<file path="config.mk">
export PLATFORM = ihp-sg13g2
export DESIGN_NAME = shift_counter_gen
export DESIGN_NICKNAME = d
export VERILOG_FILES = /design/src/rtl/shift_counter_gen.sv
export SDC_FILE = /design/constraint.sdc
export NUM_CORES = 1
export LEC_CHECK = 0
export ABC_AREA = 0
export BUFFER_PORTS_ARGS = -buffer_cell sg13g2_buf_1
export CAP_MARGIN = 15
export CORE_MARGIN = 24
export CORE_UTILIZATION = 35
export CTS_CLUSTER_DIAMETER = 50
export DETAILED_ROUTE_END_ITERATION = 7
export HOLD_SLACK_MARGIN = 0.02
export SLEW_MARGIN = 10
export SYNTH_ARGS = -nofsm -noshare
export SYNTH_HDL_FRONTEND = slang
export SYNTH_SLANG_ARGS = --single-unit
export TNS_END_PERCENT = 50
</file>
<file path="constraint.sdc">
create_clock -name clk -period 2.4 [get_ports clk]
set_clock_uncertainty 0.1 [all_clocks]
set_input_delay 0.24 -clock clk [delete_from_list [all_inputs] [get_ports clk]]
set_output_delay 0.24 -clock clk [all_outputs]
set_load 0.01 [all_outputs]
</file>
<file path="src/rtl/shift_counter_gen.sv">
// Parametrised Johnson / one-hot ring shift counter with enable, direction, parallel load,
// illegal-state self-correction, combinational phase decode and a registered wrap pulse.
module shift_counter_gen #(
    parameter int unsigned WIDTH = 8,
    parameter int unsigned MODE  = 0,
    localparam int unsigned N    = (MODE != 0) ? WIDTH : 2 * WIDTH,
    localparam int unsigned PW   = $clog2(2 * WIDTH)
) (
    input  logic             clk,
    input  logic             reset,
    input  logic             en,
    input  logic             dir,
    input  logic             load,
    input  logic [WIDTH-1:0] load_val,
    output logic [WIDTH-1:0] out,
    output logic [PW-1:0]    phase,
    output logic             tc,
    output logic             illegal
);

    localparam logic [WIDTH-1:0] RST = (MODE != 0) ? WIDTH'(1) : '0;

    logic [WIDTH-1:0] out_q, out_d;
    logic             tc_q, tc_d;
    logic             illegal_q, illegal_d;
    logic [WIDTH-1:0] step_fwd, step_rev;
    logic             cur_legal, load_legal;

    // Johnson codes have at most one 0/1 boundary between adjacent bits.
    function automatic logic is_legal(input logic [WIDTH-1:0] v);
        int unsigned edges;
        edges = 0;
        if (MODE != 0) begin
            return $onehot(v);
        end
        for (int unsigned i = 0; i < WIDTH - 1; i++) begin
            if (v[i] != v[i+1]) edges++;
        end
        return (edges <= 1);
    endfunction

    function automatic logic [PW-1:0] phase_of(input logic [WIDTH-1:0] v);
        int unsigned idx;
        int unsigned ones;
        idx  = 0;
        ones = 0;
        if (!is_legal(v)) begin
            return '0;
        end
        if (MODE != 0) begin
            for (int unsigned i = 0; i < WIDTH; i++) begin
                if (v[i]) idx = i;
            end
        end else begin
            for (int unsigned i = 0; i < WIDTH; i++) begin
                if (v[i]) ones++;
            end
            // Upper half of the sequence: W + (number of low zeros) = 2W - ones.
            idx = v[WIDTH-1] ? (2 * WIDTH - ones) : ones;
        end
        return PW'(idx);
    endfunction

    always_comb begin
        if (MODE != 0) begin
            step_fwd = {out_q[WIDTH-2:0], out_q[WIDTH-1]};
            step_rev = {out_q[0], out_q[WIDTH-1:1]};
        end else begin
            step_fwd = {out_q[WIDTH-2:0], ~out_q[WIDTH-1]};
            step_rev = {~out_q[0], out_q[WIDTH-1:1]};
        end
    end

    assign cur_legal  = is_legal(out_q);
    assign load_legal = is_legal(load_val);
    assign phase      = phase_of(out_q);

    always_comb begin
        out_d     = out_q;
        tc_d      = 1'b0;
        illegal_d = 1'b0;
        if (load) begin
            if (load_legal) begin
                out_d = load_val;
            end else begin
                out_d     = RST;
                illegal_d = 1'b1;
            end
        end else if (en) begin
            if (cur_legal) begin
                out_d = dir ? step_rev : step_fwd;
                tc_d  = dir ? (phase == '0) : (phase == PW'(N - 1));
            end else begin
                out_d     = RST;
                illegal_d = 1'b1;
            end
        end
    end

    always_ff @(posedge clk) begin
        if (reset) begin
            out_q     <= RST;
            tc_q      <= 1'b0;
            illegal_q <= 1'b0;
        end else begin
            out_q     <= out_d;
            tc_q      <= tc_d;
            illegal_q <= illegal_d;
        end
    end

    assign out     = out_q;
    assign tc      = tc_q;
    assign illegal = illegal_q;

endmodule

</file>
==> results_dict.tcl, run 1 <==
set metrics [dict create \
    status "finished clean" \
    hp-class "in2reg" \
    final-max-slew-violation-count 0 \
    critPathMaxStageDelay_ns 0.25 \
    placed_cell_area_um2 2170 \
    dr_total_vias 1148 \
    grt_max_degree 9 \
    period_share_pct 79.3 \
    cts_buffers 3 \
    drtIter0Drc 70 \
    clkSinkCount 10 \
    rsz0062_at_grt "no" \
    p_leak_nw 202 \
    dp.cells 192 \
    timing.fmax_mhz 525 \
    p_per_area_nw_per_um2 183 \
    cts_htree_levels 1 \
    antenna_found_initial 0 \
    tightest_slew_ns 0.288 \
    ys_warn_count 1 \
    cp_data_required_time_ns 2.06 \
    rows 19 \
    tap_cells 0 \
    cts_root_buffer "buf_4" \
    antenna_left 0 \
    cts_hold_buffers 0 \
    postLayoutSetupSlackWorst_ns 0.497 \
    setup_viol 0 \
    wl_per_cell_um 21.2 \
    start_kind "register" \
    worst_path_max_delay_cell "dfrbpq_1" \
    route.detailed.drc 0 \
    syn_area_um2 2000 \
    grt_pass1_wl_um 6730 \
    worst_setup_path_end_kind "output pin" \
    post_cts_resize_count 0 \
    crit_path_max_fanout 8 \
    crit_type "reg2out" \
    synth_seq_cells 10 \
    dp_slack_ns 0.667 \
    fin_nets 210 \
    area_delta_synth_final_pct 10.6 \
    gr-total-overflow 0 \
    start_util_pct 37.0 \
    drtPass1Iterations 4 \
    insertion_delay_ns 0.16 \
    synth.avg_cell_area_um2 12.7 \
    hpwl_um 3490 \
    die_area_um2 15300 \
    design_area_um2 2220 \
    cp.arrival_ns 1.56 \
    p_total_uw 405 \
    finish.cell_count_without_fillers 195 \
    cts_tree "done" \
    viasPerCell 5.89 \
    fanout_violations 0 \
    cpMostUsedCell "buf_1" \
    fin_setup_tns_ns 0 \
    cts_buffer_depth 2 \
    highest_layer "Metal4" \
    clk_pin_slew_ns 0.04 \
    hold_viol 0 \
    yosysTopAreaCellShare_pct 24.4 \
    n_antenna_cell 0 \
    io_buffers 26 \
    wl_metal2_um 2160 \
    drive_gt1_share_pct 2.56 \
    synthTopCellsByArea "dfrbpq_1, a21oi_1, nand2_1" \
    ys_types 28 \
    io_pins 27 \
    post_cts.repair.setup_buffers 0 \
    design.core.area_um2 5410 \
    die_h_um 124 \
    die_w_um 124 \
    place_congestion 0.485 \
    grt_pass1_vias 1177 \
    cap_violations 0 \
    routed_wl_um 4140 \
    ys_seq_area_share_pct 24.4 \
    crit_chain "buf_1 -> o21ai_1 -> a21o_1 -> and4_1 -> or2_1 -> a221oi_1 -> mux2_1 -> buf_1" \
    grt_use_total_pct 3.70 \
    wl_metal4_um 118 \
    final.min_clock_period_ns 1.90 \
    yosysTopAreaCell "dfrbpq_1" \
    postSynthCellCount 158 \
    wl_metal3_um 1860 \
    peakVddDrop_uv 4540 \
    max-slew-margin-rel_pct 88.5 \
]
-- sequential cells by signal, summed over array words and instances (netlist names) --
name / count
tc: 1
out: 8
illegal: 1
-- final timing paths --
kind | cells past startpoint | end | slack, ns | startpoint
setup / recovery | 8 | phase[2] | 0.50 | out[4]
hold / removal | 2 | out[6] | 0.14 | reset
setup reg to reg | 7 | tc | 0.83 | out[4]
hold reg to reg | 2 | out[2] | 0.31 | out[2]
-- cell usage after synthesis --
cell type and number:
xnor2_1 8, or4_1 1, or3_1 1, a21oi_2 1
tiehi 1, nand2_1 20, o21ai_1 14, nand4_1 1
a21o_1 3, and3_1 1, nand2b_1 6, nand3_1 6
and4_1 3, nor2_1 11, buf_4 1, a22oi_1 12
a21oi_1 16, buf_1 3, buf_2 3, inv_1 9
nor2b_1 5, a221oi_1 5, and2_1 2, or2_1 3
buf_8 4, dfrbpq_1 10, mux2_1 7, nand2_2 1
-- placed cells by master, fill, tap and decap left out, types with 2 or more instances in the layout --
cell,synthesis,routed
a22oi_1,12,12
o21ai_1,14,14
nor2_1,11,11
tiehi,1,10
nor2b_1,5,5
nand2b_1,6,6
buf_4,1,3
dfrbpq_1,10,10
xnor2_1,8,8
mux2_1,7,7
a21o_1,3,3
or2_1,3,3
and2_1,2,2
inv_1,9,9
buf_1,3,36
nand3_1,6,6
a21oi_1,16,16
a221oi_1,5,5
and4_1,3,3
nand2_1,20,20
-- power breakdown --
| group | switching [mW] | internal [mW] | total (mW) |
|---|---|---|---|
| clock | 0.0323 | 0.0457 | 0.0782 |
| sequential | 0.00497 | 0.233 | 0.238 |
| combinational | 0.0513 | 0.0374 | 0.0888 |
| total | 0.0885 | 0.317 | 0.405 |
-- kinds of logic after synthesis --
family	Yosys count	share of synthesized area (%)
buffers and inverters	20	10.3
AND/OR/NAND/NOR	61	26.4
flip-flops	10	24.4
AO/OA/AOI/OAI	51	26.3
XOR/XNOR	8	5.79
multiplexers	7	6.34
other	1	0.362
-- per-layer routing --
layer	vias up	GRT usage (%)
Metal4	0	0
Metal2	499	9.28
Metal1	627	-
Metal3	22	5.92
Metal5	-	0
-- critical path, delay by kind of cell, from the launching register on --
kind,cells,cell delay (ns)
buf+inv,2,0.28
mux,1,0.19
flops,1,0.25
compound gates,3,0.47
simple gates,2,0.21
-- area by class of cell --
| class | count | area (um2) |
|---|---|---|
| Clock buffer | 3 | 43.5 |
| Sequential cell | 10 | 490 |
| Inverter | 9 | 49.0 |
| Timing Repair Buffer | 36 | 261 |
| Multi-Input combinational cell | 127 | 1300 |
| Fill cell | 370 | 3200 |
| Tie cell | 10 | 72.6 |
-- stage by stage --
stage / utilization, % / hold WS [ns]
floorplan: - / 0.246
global placement: 40.2 / 0.307
detailed placement: 40.2 / 0.298
CTS: 41.0 / 0.160
global route: 41.0 / 0.172
finish: 41.0 / 0.144
(Power assumes the default switching activity.)
==> run 2: changes to the inputs <==
- ABC_AREA: 0 -> 1
- clock period: 2.4 -> 2 ns (I/O delays scaled with it)
==> results_dict.tcl, run 2 <==
set metrics [dict create \
    worst_setup_path_end_kind "output pin" \
    drtPass1Iterations 4 \
    p_leak_nw 178 \
    synthTopCellsByCount "nand2_1, nand3_1, inv_1" \
    yosysMostFrequentCell "nand2_1" \
    routed_wl_um 4190 \
    drtIter0Drc 56 \
    start_util_pct 38.3 \
    die_area_um2 14900 \
    max-slew-margin-rel_pct 87.1 \
    cts_buffers 3 \
    synth_seq_cells 10 \
    rows 18 \
    largest_reg_flops 8 \
    insertion_delay_ns 0.17 \
    clkSinkCount 10 \
    cp.arrival_ns 1.48 \
    synthTopCellsByArea "dfrbpq_1, nand2_1, nand3_1" \
    post_cts.repair.setup_buffers 0 \
    postSynthCellCount 169 \
    tightest_slew_ns 0.324 \
    final.min_clock_period_ns 1.78 \
    cts_hold_buffers 0 \
    fin_nets 222 \
    ys.flop_type "dfrbpq_1" \
    grt_use_total_pct 4.07 \
    antenna_found_initial 0 \
    crit_type "reg2out" \
    grt_pass1_wl_um 6810 \
    cts_buffer_depth 2 \
    die_w_um 122 \
    peakVddDrop_uv 3300 \
    final-max-slew-violation-count 0 \
    ys_types 25 \
    worstHoldPathCells 2 \
    hp-class "in2reg" \
    antenna_left 0 \
    area_delta_synth_final_pct 13.4 \
    cp_data_required_time_ns 1.70 \
    io_buffers 26 \
    p_per_area_nw_per_um2 232 \
    mostFrequentLayoutCells "buf_1, nand2_1, nand3_1, inv_1, nor2_1" \
    route.detailed.drc 0 \
    status "finished clean" \
    hpwl_um 3640 \
    design.core.area_um2 5030 \
    grt_max_degree 9 \
    die_h_um 122 \
    dp_slack_ns 0.404 \
    hold_ws_ns 0.114 \
    timing.fmax_mhz 562 \
    setup_viol 0 \
    gr-total-overflow 0 \
    hold_viol 0 \
    start_kind "register" \
    drive_gt1_share_pct 10.6 \
    tap_cells 0 \
    clk_pin_slew_ns 0.04 \
    fin_setup_tns_ns 0 \
    reg2reg_depth 12 \
    p_total_uw 506 \
    syn_area_um2 1930 \
    ys_seq_area_share_pct 25.4 \
    crit_path_max_fanout 7 \
    ys_warn_count 1 \
    viasPerCell 5.51 \
    grt_pass1_vias 1164 \
    finish.cell_count_without_fillers 207 \
    cts_root_buffer "buf_4" \
    yosysTopAreaCell "dfrbpq_1" \
    yosysTopAreaCellShare_pct 25.4 \
    io_pins 27 \
    fanout_violations 0 \
    cts_tree "done" \
    cts_htree_levels 1 \
    cap_violations 0 \
    dr_total_vias 1141 \
    n_antenna_cell 0 \
    wl_per_cell_um 20.3 \
    place_congestion 0.521 \
    dp.cells 204 \
    period_share_pct 88.9 \
    synth.avg_cell_area_um2 11.4 \
    postLayoutSetupSlackWorst_ns 0.222 \
    fillers 357 \
    post_cts_resize_count 0 \
    mostFrequentLayoutCell "buf_1" \
    rsz0062_at_grt "no" \
]
## run 2: cell count changes after synthesis, sizes merged, moves of 4 or more
cell    change
o21ai       -4
xnor2       -4
inv        +10
nand2b      -5
nand3      +14
xor2        +4
buf         -4
a221oi      -5
nor2        +6
mux2        -7
nand2      +17
## run 2: cell type report
type                       count  area, um2  share of cell area [%]
multi-input combinational    132       1230                    56.2
clock buffer                   3       43.5                    1.99
timing repair buffer          33        240                    11.0
tie                           10       72.6                    3.32
sequential                    10        490                    22.4
inverter                      19        112                    5.15
## run 2: cell families after synthesis
kind of cell              share of synthesized area [%]
other                                             0.376
DFF                                                25.4
xor gates and xnor gates                           6.02
and+or+nand+nor                                    38.4
AOI/OAI and AO/OA                                  19.3
buffers and inverters                              10.5
## run 2: worst paths after layout
| check | from | endpoint | slack [ns] |
|---|---|---|---|
| setup / recovery | out[0] | phase[2] | 0.22 |
| hold / removal | reset | out[6] | 0.11 |
| setup reg to reg | out[0] | tc | 0.50 |
| hold reg to reg | out[7] | out[7] | 0.35 |
## run 2: through the flow
step | util (%) | cell area (um2)
after floorplan | - | 1990
after global placement | 42.6 | 2140
final | 43.5 | 2190
after global routing | 43.5 | 2190
after detailed placement | 42.6 | 2140
after CTS | 43.5 | 2190
## run 2: worst max-delay path: stages (launching register included)
cell and delay [ns]:
dfrbpq_1 0.28, xor2_1 0.19, nand2_2 0.09, nand2_2 0.06, nor2_2 0.04, a21oi_2 0.10, xor2_1 0.14, nand2_2 0.09
nand3_1 0.05, nand3_1 0.12, inv_1 0.05, buf_1 0.10
## run 2: power by group
group / internal, mW / switching [mW] / total [mW]
Sequential: 0.281 / 0.00864 / 0.290
Combinational: 0.0441 / 0.0767 / 0.121
Clock: 0.0549 / 0.0407 / 0.0958
Total: 0.380 / 0.126 / 0.506
## run 2: metal layers
metal	routed length (um)	up-vias	part of all wire (%)	global-route usage [%]
Metal3	1930	6	46	6.65
Metal1	-	638	-	-
Metal2	2230	497	53	10.0
Metal4	31	0	0.74	0
Metal5	0	-	0	0
